`config.mk`:
```
export PLATFORM = ihp-sg13g2
export DESIGN_NAME = pulse_timer_flat
export DESIGN_NICKNAME = d
export VERILOG_FILES = /design/src/rtl/pulse_timer_if.sv /design/src/rtl/pulse_timer.sv /design/src/flat_wrapper.sv
export SDC_FILE = /design/constraint.sdc
export NUM_CORES = 1
export LEC_CHECK = 0
export BUFFER_PORTS_ARGS = -buffer_cell sg13g2_buf_2
export CAP_MARGIN = 20
export CORE_UTILIZATION = 40
export DETAILED_ROUTE_END_ITERATION = 8
export SLEW_MARGIN = 10
export SYNTH_ARGS = -nofsm -noshare
export SYNTH_HDL_FRONTEND = slang
export SYNTH_SLANG_ARGS = --single-unit
export TNS_END_PERCENT = 50
```
`constraint.sdc`:
```
create_clock -name clk -period 2.8 [get_ports clk]
set_input_delay 0.84 -clock clk [delete_from_list [all_inputs] [get_ports clk]]
set_output_delay 0.84 -clock clk [all_outputs]
set_load 0.005 [all_outputs]
```
`src/rtl/pulse_timer_if.sv`:
```
// Control/status bundle for pulse_timer: the master drives the controls, the slave
// (timer) returns the tick, busy flag, pulse count and active period.
interface pulse_timer_if #(
    parameter int unsigned CNT_W  = 27,
    parameter int unsigned PCNT_W = 8
) ();
    logic              en;
    logic              mode;
    logic              start;
    logic              period_ld;
    logic [CNT_W-1:0]  period_in;
    logic              pulse;
    logic              busy;
    logic [PCNT_W-1:0] pulse_cnt;
    logic [CNT_W-1:0]  period_q;

    modport master (
        output en, mode, start, period_ld, period_in,
        input  pulse, busy, pulse_cnt, period_q
    );

    modport slave (
        input  en, mode, start, period_ld, period_in,
        output pulse, busy, pulse_cnt, period_q
    );
endinterface

```
`src/rtl/pulse_timer.sv`:
```
// Periodic / one-shot tick generator with a shadowed, run-time programmable period
// and a wrap-around count of emitted pulses.
module pulse_timer #(
    parameter int unsigned CNT_W          = 27,
    parameter int unsigned DEFAULT_PERIOD = 100_000_000,
    parameter int unsigned PCNT_W         = 8
) (
    input logic          clk,
    input logic          rst_n,
    pulse_timer_if.slave bus
);

    typedef enum logic [0:0] {StIdle, StRun} state_e;

    localparam int unsigned      DefPeff   = (DEFAULT_PERIOD == 0) ? 1 : DEFAULT_PERIOD;
    localparam logic [CNT_W-1:0] DefPeriod = CNT_W'(DEFAULT_PERIOD);
    localparam logic [CNT_W-1:0] DefCnt    = CNT_W'(DefPeff - 1);

    logic [CNT_W-1:0]  shadow_q, shadow_d;
    logic [CNT_W-1:0]  active_q, active_d;
    logic [CNT_W-1:0]  cnt_q, cnt_d;
    logic              pulse_q, pulse_d;
    logic [PCNT_W-1:0] pcnt_q, pcnt_d;
    logic              mode_q;
    state_e            state_q, state_d;

    // Reload value P-1, with a programmed period of 0 behaving as 1.
    function automatic logic [CNT_W-1:0] peff_m1(input logic [CNT_W-1:0] p);
        return (p == '0) ? '0 : p - CNT_W'(1);
    endfunction

    always_comb begin
        // shadow_d doubles as the start source: it bypasses a same-cycle period load.
        shadow_d = bus.period_ld ? bus.period_in : shadow_q;
        active_d = active_q;
        cnt_d    = cnt_q;
        pulse_d  = 1'b0;
        pcnt_d   = pcnt_q;
        state_d  = state_q;

        if (bus.mode != mode_q) begin
            state_d  = StIdle;
            active_d = shadow_q;
            cnt_d    = peff_m1(shadow_q);
        end else if (!mode_q) begin
            state_d = StIdle;
            if (!bus.en) begin
                active_d = shadow_q;
            end else if (bus.start) begin
                active_d = shadow_d;
                cnt_d    = peff_m1(shadow_d);
            end else if (cnt_q == '0) begin
                active_d = shadow_q;
                cnt_d    = peff_m1(shadow_q);
                pulse_d  = 1'b1;
                pcnt_d   = pcnt_q + PCNT_W'(1);
            end else begin
                cnt_d = cnt_q - CNT_W'(1);
            end
        end else begin
            unique case (state_q)
                StIdle: begin
                    active_d = shadow_q;
                    cnt_d    = peff_m1(shadow_q);
                    if (bus.en && bus.start) begin
                        state_d  = StRun;
                        active_d = shadow_d;
                        cnt_d    = peff_m1(shadow_d);
                    end
                end
                StRun: begin
                    if (bus.en) begin
                        if (bus.start) begin
                            active_d = shadow_d;
                            cnt_d    = peff_m1(shadow_d);
                        end else if (cnt_q == '0) begin
                            state_d  = StIdle;
                            active_d = shadow_q;
                            cnt_d    = peff_m1(shadow_q);
                            pulse_d  = 1'b1;
                            pcnt_d   = pcnt_q + PCNT_W'(1);
                        end else begin
                            cnt_d = cnt_q - CNT_W'(1);
                        end
                    end
                end
                default: state_d = StIdle;
            endcase
        end
    end

    always_ff @(posedge clk or negedge rst_n) begin
        if (!rst_n) begin
            shadow_q <= DefPeriod;
            active_q <= DefPeriod;
            cnt_q    <= DefCnt;
            pulse_q  <= 1'b0;
            pcnt_q   <= '0;
            mode_q   <= 1'b0;
            state_q  <= StIdle;
        end else begin
            shadow_q <= shadow_d;
            active_q <= active_d;
            cnt_q    <= cnt_d;
            pulse_q  <= pulse_d;
            pcnt_q   <= pcnt_d;
            mode_q   <= bus.mode;
            state_q  <= state_d;
        end
    end

    assign bus.pulse     = pulse_q;
    assign bus.busy      = (state_q == StRun);
    assign bus.pulse_cnt = pcnt_q;
    assign bus.period_q  = active_q;

endmodule
```
`src/flat_wrapper.sv`:
```
// flat-port wrapper written by rule: the top's interface ports become plain ports
module pulse_timer_flat 
#(
    parameter int unsigned CNT_W          = 27,
    parameter int unsigned DEFAULT_PERIOD = 100_000_000,
    parameter int unsigned PCNT_W         = 8
)
  (clk, rst_n, bus_en, bus_mode, bus_start, bus_period_ld, bus_period_in, bus_pulse, bus_busy, bus_pulse_cnt, bus_period_q);
  pulse_timer_if #(.CNT_W(CNT_W), .PCNT_W(PCNT_W)) bus_i ();
  input logic clk;
  input logic rst_n;
  input wire logic [$bits(bus_i.en)-1:0] bus_en;
  input wire logic [$bits(bus_i.mode)-1:0] bus_mode;
  input wire logic [$bits(bus_i.start)-1:0] bus_start;
  input wire logic [$bits(bus_i.period_ld)-1:0] bus_period_ld;
  input wire logic [$bits(bus_i.period_in)-1:0] bus_period_in;
  output wire logic [$bits(bus_i.pulse)-1:0] bus_pulse;
  output wire logic [$bits(bus_i.busy)-1:0] bus_busy;
  output wire logic [$bits(bus_i.pulse_cnt)-1:0] bus_pulse_cnt;
  output wire logic [$bits(bus_i.period_q)-1:0] bus_period_q;
  assign bus_i.en = bus_en;
  assign bus_i.mode = bus_mode;
  assign bus_i.start = bus_start;
  assign bus_i.period_ld = bus_period_ld;
  assign bus_i.period_in = bus_period_in;
  assign bus_pulse = bus_i.pulse;
  assign bus_busy = bus_i.busy;
  assign bus_pulse_cnt = bus_i.pulse_cnt;
  assign bus_period_q = bus_i.period_q;
  pulse_timer #(.CNT_W(CNT_W), .DEFAULT_PERIOD(DEFAULT_PERIOD), .PCNT_W(PCNT_W)) u_core (.clk(clk), .rst_n(rst_n), .bus(bus_i));
endmodule
```
# ---- After elaboration in Yosys (flattened, before gate mapping)
# Index checks and enable logic that the tools add are counted.
dict set report word_totals {
  reg_bits 92
  inputBits 33
  out_inout_bits 37
}
dict set report op_classes {
  bitwise_logic 2
  n_eq_ne 3
  reduce_logical 5
  add_sub_neg 4
  muxes 36
}
# cell n
set op_table {}
lappend op_table {{two-way mux 27 bit} 16}
lappend op_table {{one-hot mux 27 bit (2 select lines)} 2}
lappend op_table {{zero test 27 bit} 3}
lappend op_table {{subtractor 27 x 1 -> 27 bit (second input constant)} 3}
lappend op_table {{two-way mux 8 bit} 5}
lappend op_table {{two-way mux 1 bit} 12}
lappend op_table {{adder 8 x 1 -> 8 bit (second input constant)} 1}
lappend op_table {{inequality test 4 bit (second input constant)} 1}
lappend op_table {{inequality test 2 bit (second input constant)} 1}
lappend op_table {{NOT 1 bit} 2}
lappend op_table {{one-hot mux 1 bit (2 select lines)} 1}
lappend op_table {{AND reduction 2 bit} 1}
lappend op_table {{logical AND 1 bit} 1}
lappend op_table {{inequality test 1 bit} 1}

# ---- Logic depth before layout (Yosys ltp)
# Gate-level depths: netlist of run 1.
dict set report depth {
  word_depth 8
  ltp_mapped 13
  depth_no_buf 9
}

# ---- Worst setup path before layout of run 1
# Ideal clock, no wire load.
dict set report synth_path {
  path_kind {input to register}
  start {in bus_period_ld}
  end {reg u_core.cnt_q[21]}
  setup_ns 0.138
  required_time_ns 2.662
  slack_ns 0.499
  path_buffers 4
  arrival_time_ns 2.163
  path_stages 11
  path_cell_list {buf_4 buf_8 mux2_1 buf_1 nor3_1 nand4_1 buf_1 nor3_1 nand3_1 xor2_1 a221oi_1}
}
dict set report synth_via {
  elab_chain_cells 8
  elab_cells_between_ends 10
}
# item line_no
set synth_lines {}
lappend synth_lines {{start: declaration} flat_wrapper.sv:15} ;# input wire logic [$bits(bus_i.period_ld)-1:0] bus_period_ld;
lappend synth_lines {{two-way mux 27 bit *} pulse_timer.sv:34} ;# shadow_d = bus.period_ld ? bus.period_in : shadow_q;
lappend synth_lines {{net u_core.shadow_d[10]} pulse_timer.sv:19} ;# logic [CNT_W-1:0] shadow_q, shadow_d;
lappend synth_lines {{subtractor 27 x 1 -> 27 bit or zero test 27 bit (tied branches)} pulse_timer.sv:29} ;# return (p == '0) ? '0 : p - CNT_W'(1);
lappend synth_lines {{two-way mux 27 bit *} pulse_timer.sv:29}
lappend synth_lines {{two-way mux 27 bit} {pulse_timer.sv:49, pulse_timer.sv:73}}
lappend synth_lines {{two-way mux 27 bit} {pulse_timer.sv:47, pulse_timer.sv:72}}
lappend synth_lines {{one-hot mux 27 bit (2 select lines)} pulse_timer.sv:61} ;# unique case (state_q)
lappend synth_lines {{two-way mux 27 bit *} pulse_timer.sv:45} ;# end else if (!mode_q) begin
lappend synth_lines {{two-way mux 27 bit *} pulse_timer.sv:41} ;# if (bus.mode != mode_q) begin
lappend synth_lines {{end signal: assignment} pulse_timer.sv:96} ;# cnt_q <= DefCnt;
lappend synth_lines {{end signal: assignment} pulse_timer.sv:104} ;# cnt_q <= cnt_d;
lappend synth_lines {{end: declaration} pulse_timer.sv:21} ;# logic [CNT_W-1:0] cnt_q, cnt_d;
# The timed path passes the listed nets; every way through them passes the cells marked *.
# A chain may end at the register's enable or synchronous reset.

# ---- Worst setup path after layout of run 1
dict set report layout_path {
  start {in bus_period_ld}
  end {reg u_core.cnt_q[7]}
}
dict set report layout_via {
  elab_chain_cells 8
  elab_cells_between_ends 10
}
# item line_no
set layout_lines {}
lappend layout_lines {{two-way mux 27 bit *} pulse_timer.sv:34}
lappend layout_lines {{net u_core.shadow_d[19]} pulse_timer.sv:19}
lappend layout_lines {{zero test 27 bit *} pulse_timer.sv:29}
lappend layout_lines {{two-way mux 27 bit *} pulse_timer.sv:29}
lappend layout_lines {{two-way mux 27 bit} {pulse_timer.sv:49, pulse_timer.sv:73}}
lappend layout_lines {{two-way mux 27 bit} {pulse_timer.sv:47, pulse_timer.sv:72}}
lappend layout_lines {{one-hot mux 27 bit (2 select lines)} pulse_timer.sv:61}
lappend layout_lines {{two-way mux 27 bit *} pulse_timer.sv:45}
lappend layout_lines {{two-way mux 27 bit *} pulse_timer.sv:41}
# Marked as above.

==> results.json, run 1 <==
{
  "area_growth_pct": 9.32,
  "die-width_um": 212,
  "num_rows": 46,
  "hold_buffers": 0,
  "first_pass_iters": 4,
  "end_kind": "flip-flop",
  "syn-cell-area_mm2": 0.0126,
  "r2r_start": "u_core.shadow_q[7]",
  "synth_top_area_cell": "dfrbpq_1",
  "place.gp.congestion": 0.494,
  "slew_headroom": 0.796,
  "crit_arrival_ns": 2.52,
  "nets": 1020,
  "dpl-instance-area_mm2": 0.0130,
  "ys_warn_count": 1,
  "critical_path.top_delay_family": "compound AO/OA/AOI/OAI gates",
  "die_area_mm2": 0.0450,
  "tap_cells": 0,
  "seq_area_mm2": 0.00451,
  "synth_cell_types": 35,
  "critPathKind": "input pin to flip-flop",
  "syn_area_per_cell_um2": 13.8,
  "yosys-top-cells-area": "dfrbpq_1 (36%), o21ai_1 (8.3%), a21oi_1 (5.9%)",
  "hold_end": "u_core.bus.pulse_cnt[7]",
  "synth-seq-cells": 92,
  "min_from": "u_core.bus.pulse_cnt[7]",
  "setup_viol": 0,
  "cts_num_sinks": 92,
  "coreArea_mm2": 0.0307,
  "drtIter0Drc": 392,
  "drv_fanout": 1,
  "status": "finished, violations left",
  "start_util": 0.409,
  "regToRegSetupSlack_ns": 0.67,
  "required_ns": 2.96,
  "fmax_mhz": 423,
  "drive_above_1_share": 0.103,
  "crit_buf_inv": 4,
  "setup.worst_path.start_class": "input pin",
  "synthCells": 909,
  "dp_hpwl_um": 22800,
  "n_antenna_cell": 0,
  "hold_viol_final": 0,
  "ioPinCount": 70,
  "multi_input_area_mm2": 0.00679,
  "violations": "max-fanout violations",
  "dpl.cell_count": 968,
  "synth_compound_area_frac": 0.242,
  "synth_top_flop_cell": "dfrbpq_1",
  "drt-total-wl_um": 28800,
  "io_buffers": 69,
  "r2r_end": "u_core.cnt_q[6]",
  "yosysSeqAreaShare": 0.359,
  "power_leakage_nw": 1120,
  "synthMuxAreaShare": 0.0390,
  "worst_slack_ns": 0.438,
  "final_area_mm2": 0.0137,
  "vias": 6791,
  "final.setup.tns_ns": 0,
  "clock_tree.buffer_depth": 2,
  "synth_comb_area_leader": "compound AO/OA/AOI/OAI gates",
  "grt_first_pass_wirelength_um": 44800,
  "slew_violations": 0,
  "min_period_over_period": 0.844,
  "r2r_cells": 8,
  "grt_usage": 0.0858,
  "grt-ovfl-total": 0,
  "worstMarginPinSlew_ns": 0.512,
  "rsz0062_at_grt": "false",
  "pwr_density_cell_mw_per_mm2": 288,
  "final_antenna_net_count": 0,
  "fin_worst_skew_ns": 0.00850,
  "numCtsBuffers": 17,
  "post-place-ws_ns": 0.165,
  "wl_per_cell_um": 29.2,
  "root_buffer": "buf_8",
  "synth_nets": 942,
  "finalCriticalPeriod_ns": 2.36,
  "final_common_cell": "o21ai_1",
  "slowest_delay_ns": 0.30,
  "h-tree-depth": 4,
  "layout_common_cells": "o21ai_1 (115), buf_1 (99), dfrbpq_1 (92)",
  "instances_no_fill": 989,
  "ir_drop_mv": 15.2,
  "cp_slowest_cell": "nor4_1",
  "clk_latency_ns": 0.30,
  "cts_resized": 0,
  "grt_pass1_vias": 6929,
  "finalPower_w": 0.00395,
  "synth_top_area_frac": 0.359,
  "hp-class": "flip-flop to flip-flop",
  "grt_max_degree": 17,
  "whs_path_depth": 1,
  "synthSimpleGateAreaFrac": 0.203,
  "synthXorXnorAreaFrac": 0.0566,
  "drv_cap": 0,
  "die_h_um": 212,
  "antenna_found_initial": 0,
  "fillerInstances": 1937,
  "route.detailed.drc": 0,
  "cts_tree": "done",
  "clk_pin_slew_ns": 0.03,
  "cp_max_fo": 8,
  "via_per_inst": 6.87,
  "crit_chain": "buf_2, buf_1, nor2b_1, a21oi_2, inv_1, a21oi_1, nand4_1, nor4_1, a21oi_2, buf_1, a221oi_1",
  "postCtsSetupBuffers": 0
}
==> area by class of cell <==
| type | count | area share |
|---|---|---|
| multi-input combinational | 651 | 0.494 |
| timing repair buffer | 170 | 0.0992 |
| inverter | 55 | 0.0221 |
| sequential | 92 | 0.328 |
| clock buffer | 17 | 0.0546 |
| clock inverter | 4 | 0.00159 |
==> power by group <==
part	total, W	switching, W	internal [W]
sequential	0.00207	0.000113	0.00196
clock	0.00127	0.000410	0.000859
combinational	0.000610	0.000352	0.000258
total	0.00395	0.000874	0.00307
==> registers in the layout (all words and copies together) (netlist names) <==
| register | cells |
|---|---|
| u_core.bus.busy | 1 |
| u_core.cnt_q | 27 |
| u_core.bus.period_q | 27 |
| u_core.bus.pulse_cnt | 8 |
| u_core.shadow_q | 27 |
| u_core.mode_q | 1 |
| u_core.bus.pulse | 1 |
==> routing by layer <==
layer,global-route usage,routed length (um),share of wire,up-vias
Metal4,0,673,0.023,0
Metal2,0.197,14100,0.49,3252
Metal3,0.150,14000,0.49,121
Metal1,-,-,-,3418
Metal5,0,0,0,-
==> kinds of logic (layout without fill, tap and decap cells) <==
group,Yosys count,count (layout)
xor+xnor,49,49
compound gates,292,292
flops,92,92
mux,27,27
simple gates,283,283
buf+inv,166,246
==> per-stage QoR <==
stage | hold slack, ns | utilization
2_1_floorplan | 0.268 | -
3_3_place_gp | 0.271 | 0.422
3_5_place_dp | 0.279 | 0.422
4_1_cts | 0.288 | 0.447
5_1_grt | 0.300 | 0.447
6_report | 0.281 | 0.447
==> worst max path at each step <==
stage | startpoint | endpoint | cells after the start
finish | bus_period_ld | u_core.cnt_q[7] | 11
global route | bus_period_ld | u_core.cnt_q[7] | 10
CTS | bus_period_ld | u_core.cnt_q[7] | 10
detailed placement | bus_period_ld | u_core.cnt_q[7] | 10
global placement | bus_period_ld | u_core.cnt_q[19] | 10
floorplan | bus_period_ld | u_core.cnt_q[21] | 11
==> cells in the mapped netlist (all sizes together), types with 29 or more instances <==
library cell,instances
dfrbpq,92
nand2b,30
inv,55
nor3,29
nand2,48
nand3,31
buf,111
a21oi,87
a221oi,47
nor2,58
o21ai,115
No activity file was read; power rests on OpenSTA's default activity.
==> inputs of run 2 (changes only) <==
==> constraint.sdc (replaced) <==
create_clock -name clk -period 2.1 [get_ports clk]
set_input_delay 0.63 -clock clk [delete_from_list [all_inputs] [get_ports clk]]
set_output_delay 0.63 -clock clk [all_outputs]
set_load 0.005 [all_outputs]
==> run 2 against run 1 <==
Effect of this change: the flow still finishes with violations (max-fanout violations); cell count up 5.6%; clock power up 33%; critical path depth down 1; global-route usage up 0.21 points; final area up 3.6%; register-to-register slack worse by 0.50 ns; clock skew down 0.0052 ns; hold slack worse by 0.0040 ns; total power up 34%.
==> results.json, run 2 (synthesis gave the netlist of run 1 again) <==
{
  "min_from": "u_core.bus.pulse_cnt[7]",
  "setup.worst_path.start_class": "flip-flop",
  "die_area_mm2": 0.0450,
  "finalPower_w": 0.00530,
  "drtIter0Drc": 396,
  "wl_per_cell_um": 27.9,
  "required_ns": 2.27,
  "regToRegSetupSlack_ns": 0.17,
  "slew_violations": 0,
  "worstMarginPinSlew_ns": 0.446,
  "pwr_density_cell_mw_per_mm2": 372,
  "whs_ns": 0.277,
  "ir_drop_mv": 14.0,
  "internal-power_w": 0.00412,
  "nets": 1075,
  "seq_area_mm2": 0.00451,
  "power_leakage_nw": 1100,
  "fin_util": 0.463,
  "die-width_um": 212,
  "num_rows": 46,
  "grt-ovfl-total": 0,
  "r2r_cells": 10,
  "dpl-instance-area_mm2": 0.0134,
  "critPathKind": "flip-flop to flip-flop",
  "drive_above_1_share": 0.119,
  "clkPwrFrac": 0.320,
  "start_util": 0.409,
  "violations": "max-fanout violations",
  "whs_path_depth": 1,
  "cts_tree": "done",
  "rsz0062_at_grt": "false",
  "end_kind": "flip-flop",
  "route.detailed.drc": 0,
  "final_antenna_net_count": 0,
  "drv_cap": 0,
  "drt-total-wl_um": 29200,
  "power.switching_w": 0.00117,
  "min_period_over_period": 0.919,
  "grt_first_pass_wirelength_um": 45900,
  "cp_max_fo": 8,
  "switching_share": 0.221,
  "io_buffers": 69,
  "first_pass_iters": 4,
  "setup_viol": 0,
  "h-tree-depth": 4,
  "root_buffer": "buf_8",
  "slew_headroom": 0.822,
  "hold_viol_final": 0,
  "final.setup.tns_ns": 0,
  "layout_common_cells": "buf_1 (133), o21ai_1 (115), dfrbpq_1 (92)",
  "fin_worst_skew_ns": 0.00330,
  "die_h_um": 212,
  "crit_arrival_ns": 2.10,
  "via_per_inst": 6.70,
  "finalCriticalPeriod_ns": 1.93,
  "r2r_end": "u_core.cnt_q[4]",
  "final_area_mm2": 0.0142,
  "place.gp.congestion": 0.502,
  "multi_input_area_mm2": 0.00679,
  "grt_max_degree": 17,
  "fmax_mhz": 518,
  "numCtsBuffers": 17,
  "ioPinCount": 70,
  "seq_power_share": 0.519,
  "status": "finished, violations left",
  "clk_pin_slew_ns": 0.03,
  "vias": 6991,
  "n_antenna_cell": 0,
  "clk_latency_ns": 0.30,
  "area_growth_pct": 13.3,
  "grt_usage": 0.0879,
  "coreArea_mm2": 0.0307,
  "fillerInstances": 1885,
  "p_comb_frac": 0.161,
  "r2r_start": "u_core.cnt_q[1]",
  "antenna_found_initial": 0,
  "drv_fanout": 1,
  "hp-class": "flip-flop to flip-flop",
  "clock_tree.buffer_depth": 2,
  "dp_hpwl_um": 23600,
  "cts_num_sinks": 92,
  "hold_end": "u_core.bus.pulse_cnt[7]",
  "grt_pass1_vias": 7124,
  "tap_cells": 0,
  "final_common_cell": "buf_1"
}
==> run 2: cell count changes in the layout (fill, tap and decap cells not counted) <==
cell / previous run / this run
nor3_1: 25 / 24
buf_2: 71 / 85
nor3_2: 4 / 5
buf_8: 1 / 3
buf_4: 0 / 5
buf_1: 99 / 133
==> run 2: layout make-up <==
type	instances	share of cell area
timing repair buffer	225	0.130
sequential	92	0.317
clock buffer	17	0.0527
multi-input combinational	651	0.477
clock inverter	4	0.00153
inverter	55	0.0213
==> run 2: timing repair <==
| item | CTS | global route |
|---|---|---|
| resized for setup | 0 | 1 |
| endpoints found under the setup margin | 0 | 36 |
| hold endpoints to repair | 0 | 0 |
| setup buffers | 0 | 3 |
| hold buffers | 0 | 0 |
==> run 2: worst max path at each step <==
stage	from	endpoint	slack [ns]	depth (start not counted)
after floorplan	bus_period_ld	u_core.cnt_q[21]	0.009	11
after global placement	bus_period_ld	u_core.cnt_q[21]	-0.05	12
after detailed placement	bus_period_ld	u_core.cnt_q[22]	-0.09	10
after CTS	u_core.cnt_q[1]	u_core.cnt_q[4]	0.09	9
after global routing	u_core.cnt_q[1]	u_core.cnt_q[4]	0.005	10
final	u_core.cnt_q[1]	u_core.cnt_q[4]	0.17	10
==> run 2: critical path, stage by stage (launching register included) <==
cell,delay (ns)
dfrbpq_1,0.23
and4_1,0.24
nand4_1,0.24
nor4_2,0.18
buf_2,0.14
buf_1,0.09
a22oi_1,0.16
a21oi_2,0.17
buf_2,0.17
buf_1,0.11
a221oi_1,0.08
==> run 2: per-layer routing <==
| layer | vias to the layer above | GRT usage | routed length (um) |
|---|---|---|---|
| Metal5 | - | 0 | 41 |
| Metal4 | 6 | 0.000885 | 1180 |
| Metal3 | 197 | 0.150 | 14000 |
| Metal2 | 3250 | 0.206 | 13900 |
| Metal1 | 3538 | - | - |
==> run 2: stage by stage <==
step	worst slack, ns	instances
3_3_place_gp	-0.0549	1020
6_report	0.170	1044
5_1_grt	0.00513	1044
2_1_floorplan	0.00894	909
4_1_cts	0.0883	1041
3_5_place_dp	-0.0855	1020
==> run 2: power groups by stage <==
stage / clock network (W) / registers (W) / logic, W
after floorplan: 0 / 0.00269 / 0.000619
after global placement: 0 / 0.00277 / 0.000839
after detailed placement: 0 / 0.00277 / 0.000845
after CTS: 0.00172 / 0.00275 / 0.000851
after global routing: 0.00179 / 0.00277 / 0.000952
final: 0.00169 / 0.00275 / 0.000853
==> inputs of run 3 (changes only) <==
--- a/config.mk
+++ b/config.mk
@@ -7,8 +7,10 @@
 export LEC_CHECK = 0
 export BUFFER_PORTS_ARGS = -buffer_cell sg13g2_buf_2
 export CAP_MARGIN = 20
+export CORE_MARGIN = 24
 export CORE_UTILIZATION = 40
 export DETAILED_ROUTE_END_ITERATION = 8
+export REMOVE_ABC_BUFFERS = 1
 export SLEW_MARGIN = 10
 export SYNTH_ARGS = -nofsm -noshare
 export SYNTH_HDL_FRONTEND = slang
==> run 3 against run 2 <==
Effect of this change: the run still ends with max-fanout violations unresolved; utilization is 0.75 points higher; clock power hardly changed; maximum frequency rose by 1.7%; global-route usage down 0.83 points; routed wire length increased by 3.6%; die area rose by 13%; critical path type is now input pin to flip-flop; largest power group unchanged.
==> results.json, run 3 (synthesis gave the netlist of run 1 again) <==
{
  "status": "finished, violations left",
  "violations": "max-fanout violations",
  "clock_tree.buffer_depth": 2,
  "first_pass_iters": 4,
  "h-tree-depth": 4,
  "start_util": 0.408,
  "min_period_over_period": 0.904,
  "area_growth_pct": 15.5,
  "power_leakage_nw": 1090,
  "fmax_mhz": 527,
  "grt_max_degree": 17,
  "critical_path.top_delay_family": "buffers and inverters",
  "dp_hpwl_um": 24400,
  "io_buffers": 69,
  "hp-class": "flip-flop to flip-flop",
  "cp_max_fo": 8,
  "finalCriticalPeriod_ns": 1.90,
  "drtIter0Drc": 438,
  "slew_violations": 0,
  "setup_viol": 0,
  "finalPower_w": 0.00533,
  "drv_fanout": 1,
  "final_area_mm2": 0.0145,
  "die-width_um": 225,
  "critPathKind": "input pin to flip-flop",
  "die_h_um": 225,
  "n_antenna_cell": 0,
  "slowest_delay_ns": 0.22,
  "crit_arrival_ns": 2.05,
  "tap_cells": 0,
  "crit_chain": "buf_2, buf_2, mux2_1, nor3_1, nand4_1, buf_1, nor2_2, a21oi_2, buf_4, a221oi_1",
  "grt_pass1_vias": 7006,
  "path_common_cell": "buf_2",
  "grt_usage": 0.0796,
  "whs_ns": 0.278,
  "hold_viol_final": 0,
  "drt-total-wl_um": 30200,
  "cts_num_sinks": 92,
  "die_area_mm2": 0.0507,
  "place.gp.congestion": 0.495,
  "rsz0062_at_grt": "false",
  "grt_first_pass_wirelength_um": 46800,
  "drv_cap": 0,
  "dpl.cell_count": 1033,
  "route.detailed.drc": 0,
  "clk_pin_slew_ns": 0.03,
  "worstMarginPinSlew_ns": 0.408,
  "required_ns": 2.25,
  "root_buffer": "buf_8",
  "fin_worst_skew_ns": 0.0118,
  "wl_per_cell_um": 28.7,
  "final_common_cell": "buf_1",
  "final_antenna_net_count": 0,
  "hold_buffers": 0,
  "pwr_density_cell_mw_per_mm2": 368,
  "cts_tree": "done",
  "cp_slowest_cell": "nand4_1",
  "postCtsSetupBuffers": 0,
  "end_kind": "flip-flop",
  "dpl-instance-area_mm2": 0.0137,
  "grt-ovfl-total": 0,
  "ioPinCount": 70,
  "ir_drop_mv": 9.16,
  "nets": 1085,
  "clk_latency_ns": 0.31,
  "crit_buf_inv": 4,
  "num_rows": 46,
  "setup.worst_path.start_class": "input pin",
  "slew_headroom": 0.837,
  "numCtsBuffers": 17,
  "vias": 7031,
  "via_per_inst": 6.67,
  "instances_no_fill": 1054,
  "drive_above_1_share": 0.131,
  "coreArea_mm2": 0.0308,
  "antenna_found_initial": 0,
  "layout_common_cells": "buf_1 (129), o21ai_1 (115), dfrbpq_1 (92)"
}
-- run 3: worst register-to-register path, stage by stage (launching register included) --
cell      delay (ns)
dfrbpq_1        0.24
and4_1          0.23
nand4_1         0.25
buf_1           0.19
nor3_2          0.21
buf_1           0.17
nand4_1         0.13
a22oi_1         0.11
a21oi_1         0.11
a221oi_1        0.10
-- run 3: worst paths after layout --
kind | from | end | slack (ns) | depth (start not counted)
hold reg to reg | u_core.bus.pulse_cnt[7] | u_core.bus.pulse_cnt[7] | 0.28 | 1
setup reg to reg | u_core.cnt_q[0] | u_core.cnt_q[18] | 0.22 | 9
setup / recovery | bus_period_ld | u_core.cnt_q[13] | 0.20 | 10
min in group asynchronous | rst_n | u_core.bus.busy | 0.62 | 1
max in group asynchronous | rst_n | u_core.cnt_q[4] | 0.81 | 5
hold / removal | u_core.bus.pulse_cnt[7] | u_core.bus.pulse_cnt[7] | 0.28 | 1
-- run 3: stage by stage --
step / utilization / TNS, ns / setup WS (ns)
after detailed placement: 0.446 / -1.06 / -0.0660
after global placement: 0.445 / -0.189 / -0.0232
final: 0.471 / 0 / 0.203
after CTS: 0.471 / 0 / 0.205
after floorplan: - / -16.93 / -0.637
after global routing: 0.471 / 0 / 0.0479
-- run 3: layer usage --
metal	track usage	wire length, um	vias to the layer above
Metal5	0	4	-
Metal4	0.000688	1430	2
Metal3	0.134	14300	224
Metal2	0.189	14500	3259
Metal1	-	-	3546
-- run 3: final cells by class --
class / instances / area (um2)
Multi-Input combinational cell: 651 / 6790
Clock buffer: 17 / 749
Timing Repair Buffer: 235 / 2130
Inverter: 55 / 303
Sequential cell: 92 / 4510
Fill cell: 1871 / 16300
Clock inverter: 4 / 21.8
-- run 3: power breakdown --
group	internal, W	switching [W]
logic	0.000387	0.000489
registers	0.00261	0.000137
clock network	0.00115	0.000563
-- run 3: timing repair --
action                                  4_1_cts  5_1_grt
endpoints found under the setup margin        0        1
gates resized for setup                       0        1
hold endpoints to repair                      0        0
